<file path="config.mk">
export PLATFORM = ihp-sg13g2
export DESIGN_NAME = pattern_scan_accel
export DESIGN_NICKNAME = d
export VERILOG_FILES = /design/src/rtl/user_pkg.sv /design/src/rtl/pattern_scan_regs.sv /design/src/rtl/pattern_scan_accel.sv
export SDC_FILE = /design/constraint.sdc
export NUM_CORES = 1
export LEC_CHECK = 0
export BUFFER_PORTS_ARGS = -buffer_cell sg13g2_buf_2
export CORE_MARGIN = 20
export CORE_UTILIZATION = 38
export DETAILED_ROUTE_END_ITERATION = 6
export PLACE_DENSITY = 0.57
export SLEW_MARGIN = 20
export SYNTH_ARGS = -nofsm -noshare
export SYNTH_HDL_FRONTEND = slang
export SYNTH_SLANG_ARGS = --single-unit
</file>
<file path="constraint.sdc">
create_clock -name clk_i -period 17.3 [get_ports clk_i]
set_clock_uncertainty 0.15 [all_clocks]
set_input_delay 3.46 -clock clk_i [delete_from_list [all_inputs] [get_ports clk_i]]
set_output_delay 3.46 -clock clk_i [all_outputs]
set_load 0.05 [all_outputs]
</file>
<file path="src/rtl/user_pkg.sv">
// Shared constants and bus types for the pattern scan accelerator.
// Build option: define PATTERN_SCAN_IRQ_EN to implement CTRL.irq_en and irq_o.
package user_pkg;

  // Slot of the scan accelerator in the user address map.
  localparam int unsigned UserScan = 0;

  localparam logic [7:0] CtrlOffset      = 8'h00;
  localparam logic [7:0] StatusOffset    = 8'h04;
  localparam logic [7:0] BaseOffset      = 8'h08;
  localparam logic [7:0] LenOffset       = 8'h0C;
  localparam logic [7:0] PatternOffset   = 8'h10;
  localparam logic [7:0] MaskOffset      = 8'h14;
  localparam logic [7:0] MatchAddrOffset = 8'h18;
  localparam logic [7:0] MatchCntOffset  = 8'h1C;

  typedef enum logic [1:0] {
    IDLE = 2'd0,
    REQ  = 2'd1,
    WAIT = 2'd2,
    DONE = 2'd3
  } scan_state_e;

  typedef struct packed {
    logic        req;
    logic        we;
    logic [3:0]  be;
    logic [31:0] addr;
    logic [31:0] wdata;
  } sbr_obi_req_t;

  typedef struct packed {
    logic        gnt;
    logic        rvalid;
    logic [31:0] rdata;
    logic        err;
  } sbr_obi_rsp_t;

  typedef struct packed {
    logic        req;
    logic        we;
    logic [3:0]  be;
    logic [31:0] addr;
    logic [31:0] wdata;
  } mgr_obi_req_t;

  typedef struct packed {
    logic        gnt;
    logic        rvalid;
    logic [31:0] rdata;
    logic        err;
  } mgr_obi_rsp_t;

  // Merge a write into an existing word, lane by lane.
  function automatic logic [31:0] apply_be(input logic [31:0] old_val,
                                           input logic [31:0] wdata,
                                           input logic [3:0]  be);
    logic [31:0] res;
    res = old_val;
    for (int i = 0; i < 4; i++) begin
      if (be[i]) res[8*i +: 8] = wdata[8*i +: 8];
    end
    return res;
  endfunction

endpackage

</file>
<file path="src/rtl/pattern_scan_regs.sv">
// Register file and subordinate port of the pattern scan accelerator.
// irq_en is only implemented when PATTERN_SCAN_IRQ_EN is defined.
module pattern_scan_regs
  import user_pkg::*;
#(
  parameter int unsigned LenWidth = 16
) (
  input  logic                clk,
  input  logic                rst,
  input  sbr_obi_req_t        sbr_req,
  output sbr_obi_rsp_t        sbr_rsp,
  input  logic                busy,
  input  logic                done,
  input  logic                match,
  input  logic                err,
  input  logic [31:0]         match_addr,
  input  logic [LenWidth-1:0] match_cnt,
  output logic                start_pulse,
  output logic                done_clr,
  output logic                err_clr,
  output logic                mode,
  output logic                irq_en,
  output logic [31:0]         base,
  output logic [LenWidth-1:0] len,
  output logic [31:0]         pattern,
  output logic [31:0]         mask
);

  logic [7:0]          offset;
  logic                wr_en;
  logic                rd_en;
  logic                ctrl_wr;
  logic                status_wr;
  logic [31:0]         len_wr;
  logic [31:0]         rd_mux;
  logic [31:0]         rdata_reg;
  logic                rvalid_reg;
  logic                mode_reg;
  logic [31:0]         base_reg;
  logic [LenWidth-1:0] len_reg;
  logic [31:0]         pattern_reg;
  logic [31:0]         mask_reg;
  logic                unused_bits;

  // Upper address bits were already decoded by the demux.
  assign offset      = {sbr_req.addr[7:2], 2'b00};
  assign wr_en       = sbr_req.req & sbr_req.we;
  assign rd_en       = sbr_req.req & ~sbr_req.we;
  assign ctrl_wr     = wr_en && (offset == CtrlOffset) && sbr_req.be[0];
  assign status_wr   = wr_en && (offset == StatusOffset) && sbr_req.be[0];
  assign len_wr      = apply_be(32'(len_reg), sbr_req.wdata, sbr_req.be);
  assign unused_bits = ^{sbr_req.addr[31:8], sbr_req.addr[1:0], len_wr[31:LenWidth]};

  assign start_pulse = ctrl_wr && sbr_req.wdata[0] && !busy;
  assign done_clr    = status_wr && sbr_req.wdata[1];
  assign err_clr     = status_wr && sbr_req.wdata[3];

  // Run configuration is frozen while a scan is in flight.
  always_ff @(posedge clk or posedge rst) begin
    if (rst) begin
      mode_reg    <= 1'b0;
      base_reg    <= '0;
      len_reg     <= '0;
      pattern_reg <= '0;
      mask_reg    <= '1;
    end else if (wr_en && !busy) begin
      case (offset)
        CtrlOffset:    if (sbr_req.be[0]) mode_reg <= sbr_req.wdata[1];
        BaseOffset:    base_reg    <= apply_be(base_reg, sbr_req.wdata, sbr_req.be);
        LenOffset:     len_reg     <= len_wr[LenWidth-1:0];
        PatternOffset: pattern_reg <= apply_be(pattern_reg, sbr_req.wdata, sbr_req.be);
        MaskOffset:    mask_reg    <= apply_be(mask_reg, sbr_req.wdata, sbr_req.be);
        default: ;
      endcase
    end
  end

`ifdef PATTERN_SCAN_IRQ_EN
  logic irq_en_reg;

  always_ff @(posedge clk or posedge rst) begin
    if (rst) begin
      irq_en_reg <= 1'b0;
    end else if (ctrl_wr) begin
      irq_en_reg <= sbr_req.wdata[2];
    end
  end

  assign irq_en = irq_en_reg;
`else
  assign irq_en = 1'b0;
`endif

  always_comb begin
    rd_mux = '0;
    case (offset)
      CtrlOffset:      rd_mux = {29'd0, irq_en, mode_reg, 1'b0};
      StatusOffset:    rd_mux = {28'd0, err, match, done, busy};
      BaseOffset:      rd_mux = base_reg;
      LenOffset:       rd_mux = 32'(len_reg);
      PatternOffset:   rd_mux = pattern_reg;
      MaskOffset:      rd_mux = mask_reg;
      MatchAddrOffset: rd_mux = match_addr;
      MatchCntOffset:  rd_mux = 32'(match_cnt);
      default:         rd_mux = '0;
    endcase
  end

  always_ff @(posedge clk or posedge rst) begin
    if (rst) begin
      rvalid_reg <= 1'b0;
      rdata_reg  <= '0;
    end else begin
      rvalid_reg <= sbr_req.req;
      rdata_reg  <= rd_en ? rd_mux : '0;
    end
  end

  always_comb begin
    sbr_rsp        = '0;
    sbr_rsp.gnt    = sbr_req.req;
    sbr_rsp.rvalid = rvalid_reg;
    sbr_rsp.rdata  = rdata_reg;
  end

  assign mode    = mode_reg;
  assign base    = base_reg;
  assign len     = len_reg;
  assign pattern = pattern_reg;
  assign mask    = mask_reg;

endmodule

</file>
<file path="src/rtl/pattern_scan_accel.sv">
// Memory pattern scanner: reads LEN words from BASE and counts masked matches.
// Build option: define PATTERN_SCAN_IRQ_EN to enable the level interrupt irq_o.
module pattern_scan_accel
  import user_pkg::*;
#(
  parameter int unsigned LenWidth      = 16,
  parameter int unsigned BaseAddrAlign = 2
) (
  input  logic         clk_i,
  input  logic         rst_i,
  input  sbr_obi_req_t obi_sbr_req_i,
  output sbr_obi_rsp_t obi_sbr_rsp_o,
  output mgr_obi_req_t obi_mgr_req_o,
  input  mgr_obi_rsp_t obi_mgr_rsp_i,
  output logic         irq_o
);

  localparam logic [31:0] AlignMask = ~((32'd1 << BaseAddrAlign) - 32'd1);

  scan_state_e         state_reg, state_next;
  logic [31:0]         cur_addr_reg;
  logic [LenWidth-1:0] remaining_reg;
  logic [LenWidth-1:0] match_cnt_reg;
  logic [31:0]         match_addr_reg;
  logic                match_reg;
  logic                err_reg;
  logic                done_reg;

  logic                start_pulse, done_clr, err_clr;
  logic                mode, irq_en;
  logic [31:0]         base, pattern, mask;
  logic [LenWidth-1:0] len;

  logic busy, start_accept, hit, last_beat, beat_ok, beat_err;

  pattern_scan_regs #(
    .LenWidth(LenWidth)
  ) u_regs (
    .clk        (clk_i),
    .rst        (rst_i),
    .sbr_req    (obi_sbr_req_i),
    .sbr_rsp    (obi_sbr_rsp_o),
    .busy       (busy),
    .done       (done_reg),
    .match      (match_reg),
    .err        (err_reg),
    .match_addr (match_addr_reg),
    .match_cnt  (match_cnt_reg),
    .start_pulse(start_pulse),
    .done_clr   (done_clr),
    .err_clr    (err_clr),
    .mode       (mode),
    .irq_en     (irq_en),
    .base       (base),
    .len        (len),
    .pattern    (pattern),
    .mask       (mask)
  );

  assign busy         = (state_reg == REQ) || (state_reg == WAIT);
  assign start_accept = start_pulse && (state_reg == IDLE);
  assign hit          = ((obi_mgr_rsp_i.rdata ^ pattern) & mask) == 32'd0;
  assign last_beat    = remaining_reg == LenWidth'(1);
  // Responses outside WAIT (e.g. left over from before a reset) are dropped.
  assign beat_ok      = (state_reg == WAIT) && obi_mgr_rsp_i.rvalid && !obi_mgr_rsp_i.err;
  assign beat_err     = (state_reg == WAIT) && obi_mgr_rsp_i.rvalid && obi_mgr_rsp_i.err;

  always_ff @(posedge clk_i or posedge rst_i) begin
    if (rst_i) state_reg <= IDLE;
    else       state_reg <= state_next;
  end

  always_comb begin
    state_next       = state_reg;
    obi_mgr_req_o    = '0;
    obi_mgr_req_o.be = 4'hF;
    case (state_reg)
      IDLE: begin
        if (start_accept) state_next = (len == '0) ? DONE : REQ;
      end
      REQ: begin
        obi_mgr_req_o.req  = 1'b1;
        obi_mgr_req_o.addr = cur_addr_reg;
        if (obi_mgr_rsp_i.gnt) state_next = WAIT;
      end
      WAIT: begin
        if (beat_err) begin
          state_next = DONE;
        end else if (beat_ok) begin
          state_next = (last_beat || (hit && !mode)) ? DONE : REQ;
        end
      end
      DONE:    state_next = IDLE;
      default: state_next = IDLE;
    endcase
  end

  always_ff @(posedge clk_i or posedge rst_i) begin
    if (rst_i) begin
      cur_addr_reg   <= '0;
      remaining_reg  <= '0;
      match_cnt_reg  <= '0;
      match_addr_reg <= '0;
      match_reg      <= 1'b0;
      err_reg        <= 1'b0;
      done_reg       <= 1'b0;
    end else begin
      if (start_accept) begin
        cur_addr_reg   <= base & AlignMask;
        remaining_reg  <= len;
        match_cnt_reg  <= '0;
        match_addr_reg <= '0;
        match_reg      <= 1'b0;
      end else if (beat_ok) begin
        cur_addr_reg  <= cur_addr_reg + 32'd4;
        remaining_reg <= remaining_reg - LenWidth'(1);
        if (hit) begin
          if (!(&match_cnt_reg)) match_cnt_reg <= match_cnt_reg + LenWidth'(1);
          if (!match_reg) begin
            match_addr_reg <= cur_addr_reg;
            match_reg      <= 1'b1;
          end
        end
      end

      // Hardware set beats a same-cycle software clear.
      if (state_reg == DONE)            done_reg <= 1'b1;
      else if (done_clr || start_accept) done_reg <= 1'b0;

      if (beat_err)                     err_reg <= 1'b1;
      else if (err_clr || start_accept) err_reg <= 1'b0;
    end
  end

`ifdef PATTERN_SCAN_IRQ_EN
  assign irq_o = done_reg & irq_en;
`else
  logic unused_irq_en;
  assign unused_irq_en = irq_en;
  assign irq_o         = 1'b0;
`endif

endmodule

</file>
== Yosys cells after proc, flatten, opt, wreduce, memory -nomap -nowiden ==
Cells that the tools add are included.
Storage, ports and cells
  register bits: 247
  latch bits: 0
  bits in writable memories: 0
  ROM bits: 0
  bits of input ports: 107
  logic and storage cells: 128
  memories: 0
Cells by class
  add/subtract/negate cells: 3
  multiply operators: 0
  divide/modulo/power cells: 0
  magnitude comparators: 0
  equal/unequal tests: 16
  shift-type cells: 0
  multiplexer cells: 30
  bitwise logic cells: 5
  reduce and logical (&&, ||, !) cells: 49
Operators with widths (number)
  $mux 32: 8
  $pmux 32 s8: 1
  $mux 16: 6
  $reduce_and 3->1: 18
  $add 32x3->32 const B: 1
  $and 32x32->32: 1
  $logic_not 32->1: 1
  $xor 32x32->32: 1
  $eq 6x3->1 const B: 4
  $add 16x1->16 const B: 1
  $eq 16x1->1 const B: 1
  $logic_not 16->1: 1
  $reduce_and 16->1: 1
  $sub 16x1->16 const B: 1
  $logic_and 1x1->1: 14
  $eq 6x2->1 const B: 2
  $mux 2: 6
  $logic_not 8->1: 1
  $mux 1: 8
  $pmux 2 s4: 1
  $reduce_bool 2->1: 4
  $eq 6x1->1 const B: 1
  $ne 2x2->1 const B: 3
  $eq 2x2->1 const B: 2
  other kinds (9): 15

== Longest topological paths before layout ==
Gate-level depths: netlist of run 1.
  depth after elaboration: 9
  depth in mapped cells: 10
  mapped depth without buffers: 6

== Hierarchy ==
From an unflattened synthesis of run 1, not the netlist that was laid out.
Second synthesis, totals
  cell total of the unflattened synthesis: 1315
  area, all modules: 23686.4 um^2
By module, submodules not included
  pattern_scan_regs: times used 1, cells each 586, area each 12665.3 um^2, sequential area each 7152.4 um^2
  pattern_scan_accel: times used 1, cells each 729, area each 11021.2 um^2, sequential area each 4751.9 um^2

== Worst setup path after synthesis of run 1 ==
Ideal clock, no wire load.
  path kind: input -> output
  start: input port obi_sbr_req_i[69] (netlist bit)
  end: output port obi_sbr_rsp_o[34] (netlist bit)
  arrival time: 3.641 ns
  data required time: 13.690 ns
  path slack: 10.049 ns
  stages on the path: 1
  buffers on the path: 1
  cell sequence: buf_1
RTL lines
  from (decl): RTL line pattern_scan_accel.sv:11  | input sbr_obi_req_t obi_sbr_req_i,
  to (decl): RTL line pattern_scan_accel.sv:12  | output sbr_obi_rsp_t obi_sbr_rsp_o,
No word-level cell between the ends.

== Final worst setup path of run 1 ==
  start: input port obi_sbr_req_i[69] (netlist bit)
  end: output port obi_sbr_rsp_o[34] (netlist bit)
No word-level cell between the ends.

==> out/qor.csv, run 1 <==
stage,metric,value,unit
grt,grt_start_max_net_pins,9,
setup_path,critPathLaunch,obi_sbr_req_i[69],
finish,antenna_cells,0,
placement,io_buffers,145,
finish,fin_nets,1592,
clock_network,h-tree-depth,3,
floorplan,die_x,284,um
setup_path,cp-start-kind,primary input,
logic_synthesis,synth-seq-cells,243,
placement,place_congestion,0.534,
clock_network,cts_tree,built,
clock_network,cts_resized,0,
clock_network,cts-root-buf,buf_8,
setup_path,cp.required,13690,ps
logic_synthesis,synth_top_area_share,52.4,%
routing,drc_errors,0,
finish,area_growth_syn_to_layout,12.7,%
floorplan,die_area,80900,um2
logic_synthesis,yosysWarnings,1,
routing,routedWlPerCell,37.2,um
setup_path,reg2reg_slack,14500,ps
clock_network,cts_num_sinks,243,
grt,antenna_found_initial,0,
clock_network,post-cts-setup-buffers,0,
setup_path,path_buf_inv,2,
clock_network,cts_hold_repair.buffers,0,
routing,top_layer,Metal5,
setup_path,r2r_cells,8,
grt,grt_pass1_wl,81100,um
setup_path,r2r-end,match_addr_reg[14]$_DFFE_PP0P_,
power,p_total,1.49,mW
routing,wl,55200,um
setup_path,critPathSlowestCell,buf_2,
finish,utilization,44.1,%
finish,postLayoutCellArea,25600,um2
logic_synthesis,synthMostInstantiatedCell,dfrbpq_1,
floorplan,num_io_pins,213,
sta,min_period,7300,ps
sta,drv_fanout,0,
clock_network,clock_latency,300,ps
clock_network,clock_tree.buffer_depth,3,
clock_network,path_clk_slew,30,ps
sta,tns,0,ps
floorplan,nWellTaps,0,
sta,period_share,42.2,%
routing,ant_nets,0,
setup_path,critical-path-max-stage-delay,150,ps
grt,gr-total-overflow,0,
routing,dr.pass1.iters,4,
setup_path,path_class,primary input to output port,
setup_path,crit_family,buffers and inverters,
sta,fmax,0.137,GHz
power,p_leak,2170,nW
routing,wl_metal3,26400,um
logic_synthesis,synthCells,1286,
grt,grt_use_total,8.85,%
logic_synthesis,syn_avg_cell_area,17.7,um2
setup_path,cp.depth,2,
logic_synthesis,synth_area_leader_cell,dfrbpq_1,
sta,setup_viol,0,
setup_path,cp-end-kind,output port,
setup_path,crit_top_cell,buf_2,
sta,hold_ws,142,ps
logic_synthesis,synth_ff_type,dfrbpq_1,
grt,grt_pass1_vias,10300,
routing,drt_iter0_drc,421,
clock_network,cts_buffers,40,
setup_path,crit_fanout,5,
floorplan,start_util,39.1,%
finish,final_layout_size_suffix_gt1_share,13.4,%
routing,num_vias,9758,
routing,vias_per_cell,6.57,
worst_hold_path,hold_class,flip-flop to flip-flop,
power,p_per_area,58.1,nW/um2
flow_run,maxCapViolCount,0,
logic_synthesis,synth_cell_type_count,38,
setup_path,worstReg2RegStart,u_regs.pattern[14]$_DFFE_PP0P_,
logic_synthesis,syn-cell-area,22700,um2
setup_path,crit_path_cell_trace,buf_2 > buf_2,
placement,hpwl,43800,um
routing,wl_metal2,27500,um
setup_path,worstPathArrival,3690,ps
placement,dp_slack,10000,ps
sta,setup_ws,10000,ps
power,peakVddDrop,1170,uV
finish,final_cells,1485,
sta,slew_headroom,71.6,%
placement,dp_cells,1443,
logic_synthesis,synth-seq-area-share,52.4,%
placement,place_area,23900,um2
floorplan,rows,63,
setup_path,crit_path_end,obi_sbr_rsp_o[34],
logic_synthesis,synthTopCellsByArea,"dfrbpq_1, mux2_1, a21oi_1, buf_1, o21ai_1",
floorplan,core_area,58100,um2
status,status,"complete, no violations",
sta,worst_slew_pin_slew,713,ps
floorplan,die_h,284,um
sta,hold_viol_final,0,
sta,rsz0062_at_grt,false,
logic_synthesis,yosys-top-cells-count,"dfrbpq_1, mux2_1, buf_1, a21oi_1",
sta,report.final.slew_viol_count,0,
routing,wl_metal4,1240,um
-- layer usage --
metal / vias to the layer above / track usage, %
Metal1: 4957 / -
Metal2: 4621 / 20.6
Metal3: 178 / 15.2
Metal4: 2 / 0.0746
Metal5: - / 0
-- how the worst min path moves through the flow --
| stage | start | cells past startpoint | slack (ps) | end |
|---|---|---|---|---|
| final | remaining_reg[8]$_DFFE_PP0P_ | 1 | 140 | remaining_reg[8]$_DFFE_PP0P_ |
| after global routing | u_regs.mask[31]$_DFFE_PP1P_ | 2 | 160 | u_regs.mask[31]$_DFFE_PP1P_ |
| after CTS | remaining_reg[8]$_DFFE_PP0P_ | 1 | 150 | remaining_reg[8]$_DFFE_PP0P_ |
| after detailed placement | remaining_reg[8]$_DFFE_PP0P_ | 1 | 140 | remaining_reg[8]$_DFFE_PP0P_ |
| after global placement | u_regs.mask[23]$_DFFE_PP1P_ | 2 | 130 | u_regs.mask[23]$_DFFE_PP1P_ |
| after floorplan | err_reg$_DFFE_PP0P_ | 2 | 110 | err_reg$_DFFE_PP0P_ |
-- layout make-up --
type                            instances  area (um2)
Fill cell                            3481       32500
Sequential cell                       243       11900
Multi-Input combinational cell        841        9200
Timing Repair Buffer                  264        2180
Clock buffer                           42        1710
Tie cell                               41         298
Inverter                               54         294
-- report_power, final --
group,internal (mW),switching (mW),total (mW)
sequential,0.828,0.0344,0.863
combinational,0.0498,0.0885,0.138
clock,0.315,0.170,0.486
-- worst reg2reg max path, stage delays in order (launching register included) --
cell      delay (ps)
dfrbpq_1         210
xor2_1           120
a22oi_1          210
nand4_1          230
nor4_2           460
nand3b_1         500
buf_1            360
buf_1            270
mux2_1           180
-- kinds of logic (layout without fill, tap and decap cells) --
logic type,after synthesis,after routing,synth area share [%]
xor+xnor,47,47,3.00
flops,243,243,52.4
compound gates,266,266,11.6
simple gates,412,412,16.6
mux,116,116,9.27
buf+inv,200,360,6.99
other cells,2,41,0.0639
-- cell usage in the layout (no fill, tap or decap) --
cell	instances
a21o_1	5
a21oi_1	100
a21oi_2	1
a221oi_1	19
a22oi_1	57
and2_1	83
and3_1	7
and4_1	7
buf_1	119
buf_16	33
buf_2	145
buf_8	9
dfrbpq_1	243
inv_1	54
mux2_1	116
nand2_1	84
nand2b_1	12
nand2b_2	1
nand3_1	38
nand3b_1	5
nand4_1	24
nor2_1	78
nor2_2	1
nor2b_1	15
nor3_1	11
nor3_2	2
nor4_1	7
nor4_2	6
o21ai_1	84
or2_1	9
or3_1	15
or4_1	6
or4_2	1
tiehi	4
tielo	37
xnor2_1	8
xor2_1	39
Note: power is estimated with default switching activity, not from simulation.
==> inputs of run 2 (changes only) <==
--- a/config.mk
+++ b/config.mk
@@ -5,6 +5,7 @@
 export SDC_FILE = /design/constraint.sdc
 export NUM_CORES = 1
 export LEC_CHECK = 0
+export ABC_AREA = 1
 export BUFFER_PORTS_ARGS = -buffer_cell sg13g2_buf_2
 export CORE_MARGIN = 20
 export CORE_UTILIZATION = 38
==> constraint.sdc (replaced) <==
create_clock -name clk_i -period 7 [get_ports clk_i]
set_clock_uncertainty 0.15 [all_clocks]
set_input_delay 1.4 -clock clk_i [delete_from_list [all_inputs] [get_ports clk_i]]
set_output_delay 1.4 -clock clk_i [all_outputs]
set_load 0.05 [all_outputs]
==> run 2 against run 1 <==
First-iteration DRC count grew 41%; cell area down 1.7%; clock power grew 150%; sequential share of layout area increased by 0.79 points; worst hold slack lost 3.8 ps; setup slack got worse by 6700 ps; area after synthesis down 4.3%; via count up 8.8%; wire length is 2.1% lower; sequential power rose by 140%; critical path type is now primary input to flip-flop; combinational power grew to 3.0 times the previous value; count of clock-buffer cells in the layout unchanged; highest routed layer is now Metal4.
==> out/qor.csv, run 2 <==
stage,metric,value,unit
logic_synthesis,synth-seq-cells,243,
clock_network,h-tree-depth,3,
floorplan,start_util,38.9,%
setup_path,worstReg2RegStart,cur_addr_reg[2]$_DFFE_PP0P_,
floorplan,core_area,55900,um2
routing,num_vias,10600,
clock_network,path_clk_slew,30,ps
floorplan,die_area,77900,um2
routing,wl,54000,um
sta,rsz0062_at_grt,false,
power,p_leak,2030,nW
sta,report.final.slew_viol_count,0,
routing,drt_iter0_drc,595,
sta,hold_viol_final,0,
floorplan,die_x,279,um
finish,final_common_cell,dfrbpq_1,
sta,min_period,3680,ps
clock_network,cts-root-buf,buf_8,
grt,antenna_found_initial,0,
logic_synthesis,synth_top_area_share,54.8,%
placement,place_area,23500,um2
routing,drc_errors,0,
worst_hold_path,hp-start,u_regs.mask[4]$_DFFE_PP1P_,
routing,vias_per_cell,6.34,
setup_path,path_class,primary input to flip-flop,
worst_hold_path,hold-path-endpoint,u_regs.mask[4]$_DFFE_PP1P_,
setup_path,r2r-end,cur_addr_reg[31]$_DFFE_PP0P_,
grt,grt_pass1_wl,79800,um
sta,worst_slew_pin_slew,534,ps
setup_path,crit_fanout,8,
logic_synthesis,syn_avg_cell_area,15.2,um2
grt,grt_start_max_net_pins,9,
flow_run,maxCapViolCount,0,
clock_network,clock_tree.buffer_depth,3,
sta,setup_viol,0,
floorplan,nWellTaps,0,
clock_network,post-cts-setup-buffers,0,
logic_synthesis,synth-seq-area-share,54.8,%
floorplan,num_io_pins,213,
sta,fmax,0.272,GHz
power,p_per_area,148,nW/um2
logic_synthesis,synth_cell_type_count,33,
finish,final_cell_mix,"dfrbpq_1, nand2_1, nor2_1, inv_1, buf_2",
placement,io_buffers,145,
setup_path,cp-end-kind,flip-flop,
routing,ant_nets,0,
floorplan,die_h,279,um
routing,routedWlPerCell,32.3,um
grt,grt_use_total,8.99,%
finish,postLayoutCellArea,25200,um2
status,status,"complete, no violations",
worst_hold_path,hold_class,flip-flop to flip-flop,
setup_path,r2r_cells,14,
logic_synthesis,synth_ff_type,dfrbpq_1,
clock_network,clock_latency,300,ps
clock_network,cts_hold_repair.buffers,0,
sta,period_share,52.5,%
logic_synthesis,synthMostInstantiatedCell,dfrbpq_1,
worst_hold_path,hold_depth,2,
routing,dr.pass1.iters,5,
sta,tns,0,ps
finish,fin_nets,1780,
logic_synthesis,yosysWarnings,1,
setup_path,cp-start-kind,primary input,
setup_path,worstPathArrival,3700,ps
placement,hpwl,43700,um
logic_synthesis,synthTopCellsByArea,"dfrbpq_1, nand2_1, o21ai_1, nor2_1, a21oi_1",
finish,area_growth_syn_to_layout,15.8,%
clock_network,cts_buffers,40,
setup_path,reg2reg_slack,3950,ps
placement,place_congestion,0.509,
finish,final_layout_size_suffix_gt1_share,11.8,%
clock_network,cts_tree,built,
logic_synthesis,synthCells,1429,
clock_network,cts_resized,0,
floorplan,rows,62,
setup_path,critPathSlowestCell,nor4_1,
grt,gr-total-overflow,0,
power,p_total,3.72,mW
finish,antenna_cells,0,
logic_synthesis,yosys-top-cells-count,"dfrbpq_1, nand2_1, nor2_1, inv_1, o21ai_1",
power,peakVddDrop,1850,uV
setup_path,crit_path_cell_trace,buf_2 > or2_1 > nand3_1 > nand4_1 > nor4_1 > and2_1 > nand2_1 > nor2_1 > nor2_1 > buf_1 > buf_1 > mux2_1,
logic_synthesis,synth_area_leader_cell,dfrbpq_1,
setup_path,cp.required,7020,ps
logic_synthesis,syn-cell-area,21700,um2
sta,slew_headroom,78.7,%
setup_path,critical-path-max-stage-delay,340,ps
grt,grt_pass1_vias,10900,
sta,drv_fanout,0,
clock_network,cts_num_sinks,243,
[run 2: changes by cell type after synthesis, sizes merged, moves of 23 or more]
cell,previous run,this run
a22oi,57,88
xor2,39,1
mux2,116,2
nor3,13,36
and2,83,10
inv,54,157
o21ai,84,134
nand2,84,201
buf,146,110
nor2,79,159
nand3,38,66
[run 2: area by class of cell]
class	count	area, um2
repair buffers	273	2250
inverters	157	856
multi-input cells	917	8150
clock buffers	42	1710
tie cells	41	298
flip-flops and latches	243	11900
fillers	3408	30700
[run 2: per-stage QoR]
stage,worst slack (ps),cells,utilization (%),hold WS [ps]
finish,3320,1673,45.0,138
global route,3130,1673,45.0,154
CTS,3350,1673,45.0,142
detailed placement,3060,1631,41.9,133
global placement,3030,1631,41.9,130
floorplan,1130,1468,-,117
[run 2: worst max path at each step]
stage / from / slack [ps] / end
final: obi_mgr_rsp_i[4] / 3320 / match_addr_reg[28]$_DFFE_PP0P_
after global routing: obi_mgr_rsp_i[4] / 3130 / match_cnt_reg[14]$_DFFE_PP0P_
after CTS: obi_mgr_rsp_i[4] / 3350 / match_addr_reg[28]$_DFFE_PP0P_
after detailed placement: obi_mgr_rsp_i[4] / 3060 / match_addr_reg[28]$_DFFE_PP0P_
after global placement: obi_mgr_rsp_i[4] / 3030 / match_addr_reg[28]$_DFFE_PP0P_
after floorplan: rst_i / 1130 / cur_addr_reg[10]$_DFFE_PP0P_
[run 2: cells by family (layout without fill, tap and decap cells)]
kind of cell              Yosys count  in the layout  synth area share (%)
and+or+nand+nor                   543            543                  20.3
AOI/OAI and AO/OA                 364            364                  16.5
buffers and inverters             267            472                  7.66
DFF                               243            243                  54.8
xor gates and xnor gates            8              8                 0.534
other                               2             41                0.0668
muxes                               2              2                 0.167
[run 2: where the power goes]
group | internal (mW) | switching (mW)
combinational | 0.131 | 0.289
clock | 0.778 | 0.416
sequential | 2.03 | 0.0696
[run 2: worst max-delay path: cells and delay by family]
family,cells,cell delay (ps)
AND/OR/NAND/NOR,8,1710
buffers and inverters,3,430
multiplexers,1,160
[run 2: routing by layer]
metal   routed length [um]  GRT usage, %
Metal4                1290        0.0332
Metal2               29800          23.2
Metal5                   0             0
Metal3               22900          13.7
==> inputs of run 3 (changes only) <==
==> constraint.sdc (replaced) <==
create_clock -name clk_i -period 3.9 [get_ports clk_i]
set_clock_uncertainty 0.15 [all_clocks]
set_input_delay 0.78 -clock clk_i [delete_from_list [all_inputs] [get_ports clk_i]]
set_output_delay 0.78 -clock clk_i [all_outputs]
set_load 0.05 [all_outputs]
==> run 3 against run 2 <==
Flip-flop and latch count unchanged; largest cell class unchanged; sequential power is 80% higher; wire length rose by 0.19%; sequential share of layout area decreased by 0.099 points; highest routed layer is now Metal5; total power rose by 80%; utilization up 0.094 points.
==> out/qor.csv, run 3 (synthesized netlist as in run 2, its figures left out) <==
stage,metric,value,unit
status,status,"complete, no violations",
placement,place_area,23500,um2
grt,grt_use_total,9.06,%
floorplan,num_io_pins,213,
routing,wl_metal2,28400,um
setup_path,crit_path_cell_trace,buf_2 > or2_1 > nand3_1 > nand4_1 > nor4_1 > and2_1 > nand2_1 > nor3_1 > nor2b_1 > nand2_1 > nor2_1 > nand2_1 > nor2_1 > inv_1 > o21ai_1 > and3_1,
routing,drt_iter0_drc,625,
floorplan,nWellTaps,0,
finish,final_cell_mix,"dfrbpq_1, nand2_1, nor2_1, inv_1, buf_2",
clock_network,cts_resized,0,
placement,dp_slack,630,ps
routing,top_layer,Metal5,
finish,final_layout_size_suffix_gt1_share,11.9,%
sta,slew_headroom,83.8,%
floorplan,die_h,279,um
finish,fin_nets,1786,
finish,final_common_cell,dfrbpq_1,
clock_network,cts_hold_repair.buffers,0,
placement,place_congestion,0.508,
sta,worst_slew_pin_slew,407,ps
floorplan,core_area,55900,um2
clock_network,post-cts-setup-buffers,0,
setup_path,cp.required,3920,ps
routing,num_vias,10600,
grt,grt_start_max_net_pins,9,
setup_path,cp-start-kind,primary input,
placement,io_buffers,145,
sta,hold_viol_final,0,
power,comb_power_share,11.3,%
sta,setup_ws,924,ps
setup_path,cp-end-kind,flip-flop,
routing,wl_metal3,23500,um
setup_path,worstPathArrival,2990,ps
power,peakVddDrop,6830,uV
sta,tns,0,ps
power,p_int,5.28,mW
flow_run,maxCapViolCount,0,
clock_network,cts_num_sinks,243,
grt,gr-total-overflow,0,
floorplan,start_util,38.9,%
power,swShare,20.9,%
sta,drv_fanout,0,
clock_network,clock_latency,300,ps
grt,antenna_found_initial,0,
floorplan,die_x,279,um
floorplan,die_area,77900,um2
routing,wl_metal4,2100,um
routing,routedWlPerCell,32.2,um
clock_network,h-tree-depth,3,
clock_network,path_clk_slew,30,ps
sta,rsz0062_at_grt,false,
floorplan,rows,62,
placement,hpwl,44100,um
setup_path,crit_family,simple AND/OR/NAND/NOR gates,
sta,period_share,76.3,%
finish,postLayoutCellArea,25200,um2
power,p_leak,2030,nW
grt,grt_pass1_wl,80300,um
finish,antenna_cells,0,
power,p_per_area,265,nW/um2
worst_hold_path,hold_class,flip-flop to flip-flop,
setup_path,crit_top_cell,nand2_1,
sta,fmax,0.336,GHz
clock_network,cts-root-buf,buf_8,
setup_path,path_buf_inv,2,
power,power_switching,1.39,mW
power,p_seq_share,56.5,%
clock_network,cts_buffers,40,
routing,drc_errors,0,
clock_network,cts_tree,built,
clock_network,clock_tree.buffer_depth,3,
power,clkPwrFrac,32.1,%
setup_path,critPathSlowestCell,nor4_1,
sta,report.final.slew_viol_count,0,
sta,setup_viol,0,
routing,wl,54100,um
setup_path,crit_fanout,5,
routing,vias_per_cell,6.34,
setup_path,critical-path-max-stage-delay,270,ps
routing,ant_nets,0,
finish,area_growth_syn_to_layout,16.0,%
routing,dr.pass1.iters,5,
setup_path,path_class,primary input to flip-flop,
power,p_total,6.68,mW
sta,min_period,2980,ps
grt,grt_pass1_vias,10700,
[run 3: final cells by class]
| type | instances | area [um2] |
|---|---|---|
| Inverter | 157 | 858 |
| Tie cell | 41 | 298 |
| Timing Repair Buffer | 279 | 2300 |
| Sequential cell | 243 | 11900 |
| Fill cell | 3436 | 30700 |
| Clock buffer | 42 | 1710 |
| Multi-Input combinational cell | 917 | 8150 |
[run 3: metal layers]
layer   GRT usage (%)  up-vias
Metal2           23.2     4937
Metal5              0        -
Metal1              -     5414
Metal3           14.0      282
Metal4         0.0720        4
[run 3: through the flow]
stage	cells	hold slack, ps	utilization, %
after CTS	1679	140	45.1
final	1679	139	45.1
after detailed placement	1637	132	42.0
after global routing	1679	150	45.1
after global placement	1637	129	42.0
after floorplan	1468	117	-
[run 3: final timing paths]
path | cells after the start | from | end | slack (ps)
setup / recovery | 16 | obi_mgr_rsp_i[4] | match_cnt_reg[14]$_DFFE_PP0P_ | 920
hold / removal | 2 | u_regs.mask[2]$_DFFE_PP1P_ | u_regs.mask[2]$_DFFE_PP1P_ | 140
setup reg to reg | 15 | cur_addr_reg[3]$_DFFE_PP0P_ | cur_addr_reg[29]$_DFFE_PP0P_ | 1020
hold reg to reg | 2 | u_regs.mask[2]$_DFFE_PP1P_ | u_regs.mask[2]$_DFFE_PP1P_ | 140
max in group asynchronous | 7 | rst_i | u_regs.rdata_reg[29]$_DFF_PP0_ | 1960
min in group asynchronous | 2 | rst_i | match_cnt_reg[1]$_DFFE_PP0P_ | 630
[run 3: tightest hold or removal path, delay by kind of cell, from the launching register on]
family,cells,cell delay [ps]
flops,1,170
simple gates,1,40
compound gates,1,40
[run 3: power groups by stage]
stage / clock network [mW] / logic [mW] / registers (mW)
floorplan: 0 / 0.532 / 3.77
global placement: 0 / 0.746 / 3.80
detailed placement: 0 / 0.759 / 3.80
CTS: 2.16 / 0.763 / 3.77
global route: 2.25 / 0.847 / 3.79
finish: 2.15 / 0.758 / 3.78
